`src/rtl/div_op_sequencer.sv`:
```
// ---------------------------------------------------------------------------
// div_op_sequencer
//
// Sequential wrapper around a purely combinational divider. A request
// (dividend/divisor) is accepted over a valid/ready handshake and driven,
// held stable, into the divider's OperA/OperD. After a fixed settle time the
// divider Quotient is captured, the remainder is derived from it, and the
// result is offered over a second valid/ready handshake. A zero divisor
// bypasses the divider and returns an all-ones quotient with a flag.
//
// Ports:
//   clk, rst            clock (rising edge), asynchronous active-high reset
//   in_valid/in_ready   request handshake
//   in_dividend         dividend, DEVIDENT_LENGTH bits
//   in_divisor          divisor, DIVISOR_LENGTH bits
//   div_OperA/OperD     registered operands to the divider
//   div_Quotient        quotient from the divider
//   out_valid/out_ready result handshake
//   out_quotient        registered quotient
//   out_remainder       registered remainder
//   out_div_by_zero     result came from a zero divisor
// ---------------------------------------------------------------------------
module div_op_sequencer #(
    parameter int DEVIDENT_LENGTH = 10,
    parameter int DIVISOR_LENGTH  = 5,
    parameter int SETTLE_CYCLES   = 2
) (
    input  logic                       clk,
    input  logic                       rst,
    input  logic                       in_valid,
    output logic                       in_ready,
    input  logic [DEVIDENT_LENGTH-1:0] in_dividend,
    input  logic [DIVISOR_LENGTH-1:0]  in_divisor,
    output logic [DEVIDENT_LENGTH-1:0] div_OperA,
    output logic [DIVISOR_LENGTH-1:0]  div_OperD,
    input  logic [DEVIDENT_LENGTH-1:0] div_Quotient,
    output logic                       out_valid,
    input  logic                       out_ready,
    output logic [DEVIDENT_LENGTH-1:0] out_quotient,
    output logic [DIVISOR_LENGTH-1:0]  out_remainder,
    output logic                       out_div_by_zero
);

    localparam int CNT_W = (SETTLE_CYCLES > 1) ? $clog2(SETTLE_CYCLES) : 1;

    typedef enum logic [1:0] {
        IDLE = 2'd0,
        WAIT = 2'd1,
        DONE = 2'd2
    } state_t;

    state_t                     state_q, state_d;
    logic [CNT_W-1:0]           cnt_q, cnt_d;
    logic [DEVIDENT_LENGTH-1:0] opa_q, opa_d;
    logic [DIVISOR_LENGTH-1:0]  opd_q, opd_d;
    logic                       valid_q, valid_d;
    logic [DEVIDENT_LENGTH-1:0] quot_q, quot_d;
    logic [DIVISOR_LENGTH-1:0]  rem_q, rem_d;
    logic                       dz_q, dz_d;

    // Remainder = OperA - Quotient*OperD. Only the low DEVIDENT_LENGTH bits
    // of the full-width product reach the difference, and those low bits are
    // identical to a DEVIDENT_LENGTH-wide product, so the multiply is kept
    // at that width.
    logic [DEVIDENT_LENGTH-1:0] opd_ext;
    logic [DEVIDENT_LENGTH-1:0] prod_lo;
    logic [DIVISOR_LENGTH-1:0]  rem_calc;

    assign opd_ext  = {{(DEVIDENT_LENGTH-DIVISOR_LENGTH){1'b0}}, opd_q};
    assign prod_lo  = div_Quotient * opd_ext;
    assign rem_calc = DIVISOR_LENGTH'(opa_q - prod_lo);

    always_comb begin
        state_d = state_q;
        cnt_d   = cnt_q;
        opa_d   = opa_q;
        opd_d   = opd_q;
        valid_d = valid_q;
        quot_d  = quot_q;
        rem_d   = rem_q;
        dz_d    = dz_q;
        case (state_q)
            IDLE: begin
                if (in_valid) begin
                    opa_d = in_dividend;
                    opd_d = in_divisor;
                    if (in_divisor == '0) begin
                        // Zero divisor: answer immediately, divider unused.
                        quot_d  = '1;
                        rem_d   = '0;
                        dz_d    = 1'b1;
                        valid_d = 1'b1;
                        state_d = DONE;
                    end else begin
                        cnt_d   = CNT_W'(SETTLE_CYCLES - 1);
                        state_d = WAIT;
                    end
                end
            end
            WAIT: begin
                if (cnt_q != '0) begin
                    cnt_d = cnt_q - CNT_W'(1);
                end else begin
                    quot_d  = div_Quotient;
                    rem_d   = rem_calc;
                    dz_d    = 1'b0;
                    valid_d = 1'b1;
                    state_d = DONE;
                end
            end
            DONE: begin
                if (out_ready) begin
                    valid_d = 1'b0;
                    state_d = IDLE;
                end
            end
            default: state_d = IDLE;
        endcase
    end

    always_ff @(posedge clk or posedge rst) begin
        if (rst) begin
            state_q <= IDLE;
            cnt_q   <= '0;
            opa_q   <= '0;
            opd_q   <= '0;
            valid_q <= 1'b0;
            quot_q  <= '0;
            rem_q   <= '0;
            dz_q    <= 1'b0;
        end else begin
            state_q <= state_d;
            cnt_q   <= cnt_d;
            opa_q   <= opa_d;
            opd_q   <= opd_d;
            valid_q <= valid_d;
            quot_q  <= quot_d;
            rem_q   <= rem_d;
            dz_q    <= dz_d;
        end
    end

    // Gated with rst so no request is taken while reset is applied.
    assign in_ready        = (state_q == IDLE) && !rst;
    assign div_OperA       = opa_q;
    assign div_OperD       = opd_q;
    assign out_valid       = valid_q;
    assign out_quotient    = quot_q;
    assign out_remainder   = rem_q;
    assign out_div_by_zero = dz_q;

endmodule

```
`config.mk`:
```
export PLATFORM = asap7
export DESIGN_NAME = div_op_sequencer
export DESIGN_NICKNAME = d
export VERILOG_FILES = /design/src/rtl/div_op_sequencer.sv
export SDC_FILE = /design/constraint.sdc
export NUM_CORES = 1
export LEC_CHECK = 0
export BUFFER_PORTS_ARGS = -buffer_cell BUFx2_ASAP7_75t_R
export CELL_PAD_IN_SITES_DETAIL_PLACEMENT = 1
export CELL_PAD_IN_SITES_GLOBAL_PLACEMENT = 1
export CORE_ASPECT_RATIO = 0.9
export CORE_MARGIN = 0.75
export CORE_UTILIZATION = 38
export CORNER = WC
export DETAILED_ROUTE_END_ITERATION = 6
export PLACE_DENSITY = 0.79
export SLEW_MARGIN = 25
export SYNTH_ARGS = -nofsm -noshare
export SYNTH_HDL_FRONTEND = slang
export SYNTH_SLANG_ARGS = --single-unit
```
`constraint.sdc`:
```
# times in ps, capacitances in fF
create_clock -name clk -period 620 [get_ports clk]
set_input_delay 124 -clock clk [delete_from_list [all_inputs] [get_ports clk]]
set_output_delay 124 -clock clk [all_outputs]
set_load 2 [all_outputs]
```
==> results of run 1 <==
## final timing paths
kind / endpoint / slack, ps
worst min register to register: out_quotient[8]$_DFFE_PP0P_ / 82
worst max register to register: out_remainder[4]$_DFFE_PP0P_ / 44
worst max-delay path: out_remainder[4]$_DFFE_PP0P_ / 44
max in group asynchronous: div_OperA[1]$_DFFE_PP0P_ / 474
worst min-delay path: out_quotient[6]$_DFFE_PP0P_ / 64
min in group asynchronous: out_valid$_DFFE_PP0P_ / 94
## report_power, final
group	switching [uW]	leakage (uW)	internal, uW
clock network	18.1	0.0127	15.6
logic	108	0.225	106
registers	16.3	0.0909	91.7
## routing by layer
layer	vias to the layer above	track usage, %
M5	0	1.53
M2	1257	16.6
M7	-	0
M3	109	15.1
M6	0	0
M1	847	-
M4	26	3.01
## critical path: stages (launching register included)
cell	delay (ps)
DFFASRHQNx1	114
INVx3	39
NAND2x2	22
FAx1	90
XOR2x2	59
OR3x1	55
OA211x2	58
OA21x2	42
OR3x1	45
AO32x1	44
## sequential cells by signal (all words and copies together) (netlist names)
register	cells
div_OperA	10
out_quotient	10
div_OperD	5
out_remainder	5
state_q	2
cnt_q	1
out_div_by_zero	1
out_valid	1
## cell usage in the layout (no fill, tap or decap), types with 2 or more instances in the layout
cell / n
BUFx8: 2
NAND2x1: 10
AND2x2: 4
OR2x2: 16
FAx1: 4
AOI22x1: 10
BUFx2: 73
INVx3: 3
DFFASRHQNx1: 35
INVx2: 3
AND3x1: 7
OA21x2: 16
AO22x1: 5
OA211x2: 8
OR3x1: 6
AOI21x1: 2
AO32x1: 2
TIEHIx1: 35
XNOR2x2: 7
INVx1: 44
AO21x1: 4
OAI21x1: 6
## final cells by class
cell class              count  share of cell area (%)
tie cells                  35                    4.01
well taps                  60                    4.58
clock buffers               7                    1.87
multi-input cells         118                    35.3
repair buffers             69                    13.2
flip-flops and latches     35                    34.7
inverters                  50                    6.07
clock inverters             1                   0.229
## through the flow
| stage | hold slack, ps | power (uW) | area (um^2) | utilization, % | TNS, ps |
|---|---|---|---|---|---|
| 2_1_floorplan | 80.0 | 280 | 31.5 | - | -42.2 |
| 3_3_place_gp | 82.5 | 322 | 37.4 | 49.4 | 0 |
| 3_5_place_dp | 83.7 | 326 | 37.4 | 49.4 | 0 |
| 4_1_cts | 62.4 | 359 | 38.2 | 50.4 | 0 |
| 5_1_grt | 59.2 | 373 | 38.2 | 50.5 | 0 |
| 6_report | 63.5 | 356 | 38.2 | 50.5 | 0 |
## cells by family after synthesis
group,count (synthesis)
adder cells (fa/ha/maj),4
XOR/XNOR,8
AND/OR/NAND/NOR,50
buffers and inverters,60
AO/OA/AOI/OAI,56
other,1
flip-flops,35
==> reports/metrics.cfg, run 1 <==
[hold_path]
hold_path.class = primary input to flop
min-delay-start = div_Quotient[6]
holdPathStages = 3

[floorplanning]
rows = 30
die_y_um = 9.92
io_pins = 62
die_x_um = 10.9
design.die.area_um2 = 108
core_area_um2 = 75.7
start_util_pct = 39.6

[clocking]
cts_tree = done
clock_sinks = 35
cts_buffers = 5
clock_path_buffers = 2
insertion_delay_ps = 79
clockRootBuffer = BUFx2
ctsHoldBuffers = 0
cts_resized = 0
cts.htree.levels = 2
cts.clk_slew.worst_paths_ps = 55
post-cts-setup-buffers = 0

[sta]
timing.final.crit_period_ps = 576
slew_headroom_pct = 46.4
max_freq_ghz = 1.74
grt_setup_unrepaired = no
fin_crit_sh_pct = 92.9
finalWorstSetupSlack_ps = 44.2
finalHoldViolCount = 0
tightestPinTransition_ps = 171
finalClockSkew_ps = 8.67
drv_slew = 0
report.final.setup_viol = 0

[finish]
antenna_cells = 0
nNetsFinal = 347
drive_above_1_share_pct = 43.5
regArea_um2 = 13.3
multi_input_area_um2 = 13.5
final.fill_count = 576
syn_to_final_growth_pct = 27.6
final_cells = 375

[drt]
num_vias = 2239
ant_nets = 0
drt-m2-wl_um = 253
firstDrtPassIters = 4
route.m4.wl_um = 48
post_drt_wl_per_cell_um = 1.66
dr.max_layer_used = M5
drt_iter0_markers = 40
wl_m3_um = 307
route.detailed.drc = 0
via_per_inst = 5.97
routed_wl_um = 624

[synthesis]
ys_top_cells_by_count = INVx1, DFFASRHQNx1, OA21x2, OR2x2, NAND2x1
synth-seq-cells = 35
yosysWarningCount = 1
synthAdderAreaFrac_pct = 2.73
synthTopCellsByArea = DFFASRHQNx1, INVx1, OA21x2
synth-simple-area-share_pct = 15.3
synth_top_area_share_pct = 44.3
synth.most_common_cell = INVx1
synthXorXnorAreaFrac_pct = 4.29
seq_area_frac_synth_pct = 44.3
async_flop_share_pct = 100
synth_ff_type = DFFASRHQNx1
netlist_area_um2 = 29.9
syn_inst = 214
avgSynthCellArea_um2 = 0.140
synth_comb_area_leader = compound AO/OA/AOI/OAI gates
synth_compound_area_share_pct = 22.5
synth_top_cell_by_area = DFFASRHQNx1
synth_cell_types = 34

[setup_path]
reg2reg_from = div_OperD[0]$_DFFE_PP0P_
cp_data_arrival_time_ps = 650
crit_path_start_kind = flop
critical_path.max_fanout = 9
critical_path.startpoint = div_OperD[0]$_DFFE_PP0P_
crit_required_ps = 695
rr_worst_depth = 9
path_class = flop to flop
critPathCaptureType = flop

[grt]
gr-total-overflow = 0
grtUsageTotal_pct = 7.44
grt_pass1_wl_um = 1050
grt_max_degree = 36
grt_pass1_vias = 2244

[job]
cap_violations = 0

[placement]
port_buffers = 61
gp_congestion = 0.548
dp_hpwl_um = 496
dp.cells = 367
dp_slack_ps = 29.6

[power]
p_leak_uw = 0.329
vdd_drop_max_uv = 2100
powerDensity_mw_per_mm2 = 9320

[status]
status = finished clean

Note: power is estimated with default switching activity, not from simulation.
==> run 2: changes to the inputs <==
--- a/config.mk
+++ b/config.mk
@@ -5,15 +5,17 @@
 export SDC_FILE = /design/constraint.sdc
 export NUM_CORES = 1
 export LEC_CHECK = 0
+export ABC_AREA = 1
 export BUFFER_PORTS_ARGS = -buffer_cell BUFx2_ASAP7_75t_R
 export CELL_PAD_IN_SITES_DETAIL_PLACEMENT = 1
 export CELL_PAD_IN_SITES_GLOBAL_PLACEMENT = 1
 export CORE_ASPECT_RATIO = 0.9
 export CORE_MARGIN = 0.75
-export CORE_UTILIZATION = 38
+export CORE_UTILIZATION = 25
 export CORNER = WC
 export DETAILED_ROUTE_END_ITERATION = 6
-export PLACE_DENSITY = 0.79
+export PLACE_DENSITY = 0.57
+export SKIP_LAST_GASP = 1
 export SLEW_MARGIN = 25
 export SYNTH_ARGS = -nofsm -noshare
 export SYNTH_HDL_FRONTEND = slang
==> run 2 against run 1 <==
Area after synthesis rose by 6.2%. Cell count up 10%. Sequential share of layout area decreased by 2.4 points. Synthesized cell count is 8.4% higher. Setup slack improved by 17 ps. Power increased by 5.9%. Via count grew 0.22%.
==> reports/metrics.cfg, run 2 <==
[clocking]
cts.clk_slew.worst_paths_ps = 35
cts_resized = 0
clockRootBuffer = BUFx4
cts_buffers = 5
cts_tree = done
clock_sinks = 35
cts.htree.levels = 2
post-cts-setup-buffers = 0
clock_path_buffers = 2
insertion_delay_ps = 80
ctsHoldBuffers = 0

[placement]
dp_hpwl_um = 544
port_buffers = 61
gp_congestion = 0.549

[synthesis]
ys_top_cells_by_count = INVx1, DFFASRHQNx1, NOR2x1
yosysWarningCount = 1
synth_ff_type = DFFASRHQNx1
seq_area_frac_synth_pct = 41.7
synth-seq-cells = 35
synth_cell_types = 30
synth_top_area_share_pct = 41.7
synthTopCellsByArea = DFFASRHQNx1, NOR2x1, INVx1
synth_top_cell_by_area = DFFASRHQNx1
netlist_area_um2 = 31.8
syn_inst = 232
avgSynthCellArea_um2 = 0.137
async_flop_share_pct = 100
synth.most_common_cell = INVx1

[setup_path]
critical_path.max_fanout = 6
critPathCaptureType = flop
cp_data_arrival_time_ps = 605
path_class = flop to flop
crit_path_start_kind = flop
crit_required_ps = 666

[power]
powerDensity_mw_per_mm2 = 9180
p_leak_uw = 0.352
comb_power_share_pct = 61.5
power.switching_uw = 163
vdd_drop_max_uv = 1440
p_sw_share_pct = 43.3
p_int_uw = 213
p_clk_share_pct = 10.5
p_seq_share_pct = 28.0

[grt]
use_m2_pct = 11.0
grt_max_degree = 31
grt_pass1_wl_um = 1090
gr-total-overflow = 0
grt_use_m3_pct = 10.5
busiest_layer = M2
grtUsageTotal_pct = 5.23
use_m4_pct = 2.67
grt_pass1_vias = 2281

[hold_path]
hold_path.class = primary input to asynchronous set/reset pin

[drt]
ant_nets = 0
post_drt_wl_per_cell_um = 1.60
route.detailed.drc = 0
routed_wl_um = 662
drt_iter0_markers = 21
via_per_inst = 5.42
num_vias = 2244
firstDrtPassIters = 2

[sta]
whs_ps = 59.5
finalHoldViolCount = 0
fin_setup_tns_ps = 0
grt_setup_unrepaired = no
drv_slew = 0
tightestPinTransition_ps = 201
timing.final.crit_period_ps = 559
finalClockSkew_ps = 5.01
fin_crit_sh_pct = 90.2
max_freq_ghz = 1.79
report.final.setup_viol = 0
slew_headroom_pct = 37.3

[status]
status = finished clean

[finish]
drive_above_1_share_pct = 32.1
nNetsFinal = 368
layout_common_cells = BUFx2, INVx1, DFFASRHQNx1, TIEHIx1, NOR2x1
antenna_cells = 0
syn_to_final_growth_pct = 29.1
layout_commonest_cell = BUFx2

[floorplanning]
io_pins = 62
rows = 39
design.die.area_um2 = 163
start_util_pct = 25.4
die_y_um = 12.2
die_x_um = 13.4
core_area_um2 = 125

[job]
cap_violations = 0

run 2: metrics by stage:
stage / setup WS, ps / util (%) / instances / power [uW] / cell area, um^2
finish: 61.1 / 32.8 / 414 / 377 / 41.1
global route: 39.4 / 32.8 / 414 / 396 / 41.1
CTS: 57.9 / 32.8 / 414 / 382 / 41.1
detailed placement: 40.8 / 32.1 / 406 / 342 / 40.1
global placement: 45.1 / 32.1 / 406 / 340 / 40.1
floorplan: 44.5 / - / 266 / 291 / 33.3
run 2: critical path: stages, from the launching register on:
cell,delay [ps]
DFFASRHQNx1,136
INVx3,43
NAND2x1,25
FAx1,68
BUFx2,45
INVx1,20
OAI21x1,24
NAND3x1,33
AOI21x1,34
INVx2,17
NAND2x1,17
XOR2x1,40
OAI21x1,21
run 2: logic make-up (layout without fill, tap and decap cells):
| family | after synthesis | count (layout) | share of synthesized area, % |
|---|---|---|---|
| buffers and inverters | 58 | 128 | 9.22 |
| AOI/OAI and AO/OA | 57 | 57 | 20.0 |
| DFF | 35 | 35 | 41.7 |
| and+or+nand+nor | 68 | 68 | 21.9 |
| other | 1 | 35 | 0.138 |
| xor gates and xnor gates | 8 | 8 | 4.08 |
| adders and majority gates | 5 | 5 | 2.98 |
run 2: power groups by stage:
stage,combinational (uW),clock [uW],sequential (uW)
3_3_place_gp,233,0,107
2_1_floorplan,186,0,105
5_1_grt,247,42.3,108
4_1_cts,236,40.7,106
6_report,232,39.5,106
3_5_place_dp,235,0,107
run 2: worst paths after layout:
path                                        startpoint  slack [ps]                           end  cells after the start
setup / recovery              div_OperD[0]$_DFFE_PP0P_          61  out_remainder[3]$_DFFE_PP0P_                     12
hold / removal                                     rst          59   out_quotient[7]$_DFFE_PP0P_                      2
setup reg to reg              div_OperD[0]$_DFFE_PP0P_          61  out_remainder[3]$_DFFE_PP0P_                     12
hold reg to reg            out_quotient[4]$_DFFE_PP0P_          88   out_quotient[4]$_DFFE_PP0P_                      1
max in group asynchronous                          rst         417      div_OperA[8]$_DFFE_PP0P_                      3
min in group clk                        in_dividend[3]          69      div_OperA[3]$_DFFE_PP0P_                      2
run 2: area by class of cell:
type                            instances  area [um^2]
Fill cell                             757         84.0
Multi-Input combinational cell        138         15.6
Sequential cell                        35         13.3
Timing Repair Buffer                   68         4.96
Inverter                               52         2.51
Tap cell                               78         2.27
Tie cell                               35         1.53
Clock buffer                            7        0.889
Clock inverter                          1       0.0729
run 2: per-layer routing:
layer  vias to the layer above  wire length (um)
M1                         885                 -
M2                        1231               264
M3                          93               318
M4                          35                56
M5                           0                23
M6                           0                 0
M7                           -                 0
==> run 3: changes to the inputs <==
--- a/config.mk
+++ b/config.mk
@@ -14,6 +14,7 @@
 export CORE_UTILIZATION = 25
 export CORNER = WC
 export DETAILED_ROUTE_END_ITERATION = 6
+export GPL_TIMING_DRIVEN = 0
 export PLACE_DENSITY = 0.57
 export SKIP_LAST_GASP = 1
 export SLEW_MARGIN = 25
==> run 3 against run 2 <==
First-iteration DRC count grew 100%. Sequential power is essentially flat. Clock power shrank 6.1%. Cell count grew 0.48%. Combinational power is essentially flat. Largest cell class unchanged. Clock skew grew 1.3 ps. Hold slack lost 9.2 ps. Flip-flop and latch count is the same.
==> reports/metrics.cfg, run 3 (synthesis results as in run 2) <==
[sta]
grt_setup_unrepaired = no
max_freq_ghz = 1.79
finalWorstSetupSlack_ps = 61.1
tightestPinTransition_ps = 129
finalHoldViolCount = 0
slew_headroom_pct = 59.7
fin_setup_tns_ps = 0
fin_crit_sh_pct = 90.1
finalClockSkew_ps = 6.35
report.final.setup_viol = 0
whs_ps = 50.2
timing.final.crit_period_ps = 559
drv_slew = 0

[placement]
gp_congestion = 0.549
port_buffers = 61
dp_hpwl_um = 557
dp_slack_ps = -6.56
dp.cells = 407

[clocking]
cts_resized = 0
clock_path_buffers = 2
cts.clk_slew.worst_paths_ps = 37
clockRootBuffer = BUFx4
insertion_delay_ps = 81
clock_sinks = 35
cts_tree = done
cts_buffers = 5
cts.htree.levels = 2

[setup_path]
crit_path_start_kind = flop
critPathCaptureType = flop
slowest_delay_ps = 132
path_class = flop to flop
cp_slowest_cell = DFFASRHQNx1
cp_data_arrival_time_ps = 606
critical_path.startpoint = div_OperD[0]$_DFFE_PP0P_
crit_required_ps = 667
critical_path.max_fanout = 6
path_cells = INVx3 -> NAND2x1 -> FAx1 -> BUFx3 -> INVx1 -> OAI21x1 -> NAND3x1 -> AOI21x1 -> INVx2 -> NAND2x1 -> XOR2x1 -> OAI21x1
reg2reg_from = div_OperD[0]$_DFFE_PP0P_

[power]
powerDensity_mw_per_mm2 = 9010
vdd_drop_max_uv = 1800
p_leak_uw = 0.362

[grt]
grt_pass1_vias = 2339
grtUsageTotal_pct = 5.17
grt_max_degree = 16
grt_pass1_wl_um = 1080
gr-total-overflow = 0

[drt]
firstDrtPassIters = 3
ant_nets = 0
num_vias = 2179
wl_m3_um = 327
route.m4.wl_um = 51
routed_wl_um = 657
drt_iter0_markers = 43
drt-m2-wl_um = 255
route.detailed.drc = 0
post_drt_wl_per_cell_um = 1.58
via_per_inst = 5.24

[finish]
fin_util_pct = 33.1
drive_above_1_share_pct = 32.5
layout_common_cells = BUFx2, INVx1, DFFASRHQNx1, TIEHIx1, NOR2x1
syn_to_final_growth_pct = 30.2
antenna_cells = 0
final_cells = 416
nNetsFinal = 370
layout_commonest_cell = BUFx2

[floorplanning]
design.die.area_um2 = 163
die_y_um = 12.2
start_util_pct = 25.4
io_pins = 62
die_x_um = 13.4
rows = 39
core_area_um2 = 125

[status]
status = finished clean

[hold_path]
hold_path.class = primary input to asynchronous set/reset pin

[job]
cap_violations = 0

==> run 3: cell types whose count changed in the layout (fill, tap and decap cells not counted) <==
cell and change:
BUFx10 +2, BUFx2 -1, BUFx3 +1, BUFx8 -1, INVx5 +1
==> run 3: worst paths after layout <==
check                                               end  slack [ps]  depth (start not counted)
hold / removal              out_div_by_zero$_DFFE_PP0P_          50                          2
setup reg to reg           out_remainder[3]$_DFFE_PP0P_          61                         12
setup / recovery           out_remainder[3]$_DFFE_PP0P_          61                         12
max in group asynchronous   out_quotient[0]$_DFFE_PP0P_         444                          4
min in group clk               div_OperA[7]$_DFFE_PP0P_          68                          2
hold reg to reg             out_quotient[4]$_DFFE_PP0P_          88                          1
==> run 3: layout make-up <==
cell class	instances	area, um^2
tie	35	1.53
inverter	52	2.51
tap	78	2.27
sequential	35	13.3
buffer	6	0.437
fill	764	83.7
clock buffer	6	0.714
clock inverter	2	0.175
multi-input combinational	138	15.6
timing repair buffer	64	4.94
==> run 3: what timing repair did <==
action	in CTS	in global routing
hold buffers	0	0
setup buffers	1	0
setup endpoints to repair	2	0
==> run 3: where the power goes <==
| group | switching, uW | internal, uW | total [uW] |
|---|---|---|---|
| combinational | 124 | 105 | 230 |
| clock | 19.1 | 18.0 | 37.1 |
| sequential | 19.6 | 86.6 | 106 |
| total | 163 | 210 | 373 |
==> run 3: worst max-delay path: cells and delay by family (launching register included) <==
family                   cells  cell delay, ps
flip-flops                   1             132
XOR/XNOR                     1              40
AND/OR/NAND/NOR              3              77
adder cells (fa/ha/maj)      1              77
buffers and inverters        4             121
AO/OA/AOI/OAI                3              76
==> run 3: per-stage QoR <==
stage / instance area [um^2] / total power (uW)
final: 41.4 / 373
after detailed placement: 40.4 / 340
after global routing: 41.4 / 393
after global placement: 40.0 / 337
after floorplan: 33.3 / 291
after CTS: 41.4 / 379
==> run 3: per-layer routing <==
layer  track usage (%)  part of all wire, %  up-vias
M3                10.6                   50       93
M1                   -                    -      888
M5                1.34                  3.3        0
M2                10.8                   39     1166
M7                   0                    0        -
M6                   0                    0        0
M4                2.47                  7.8       32
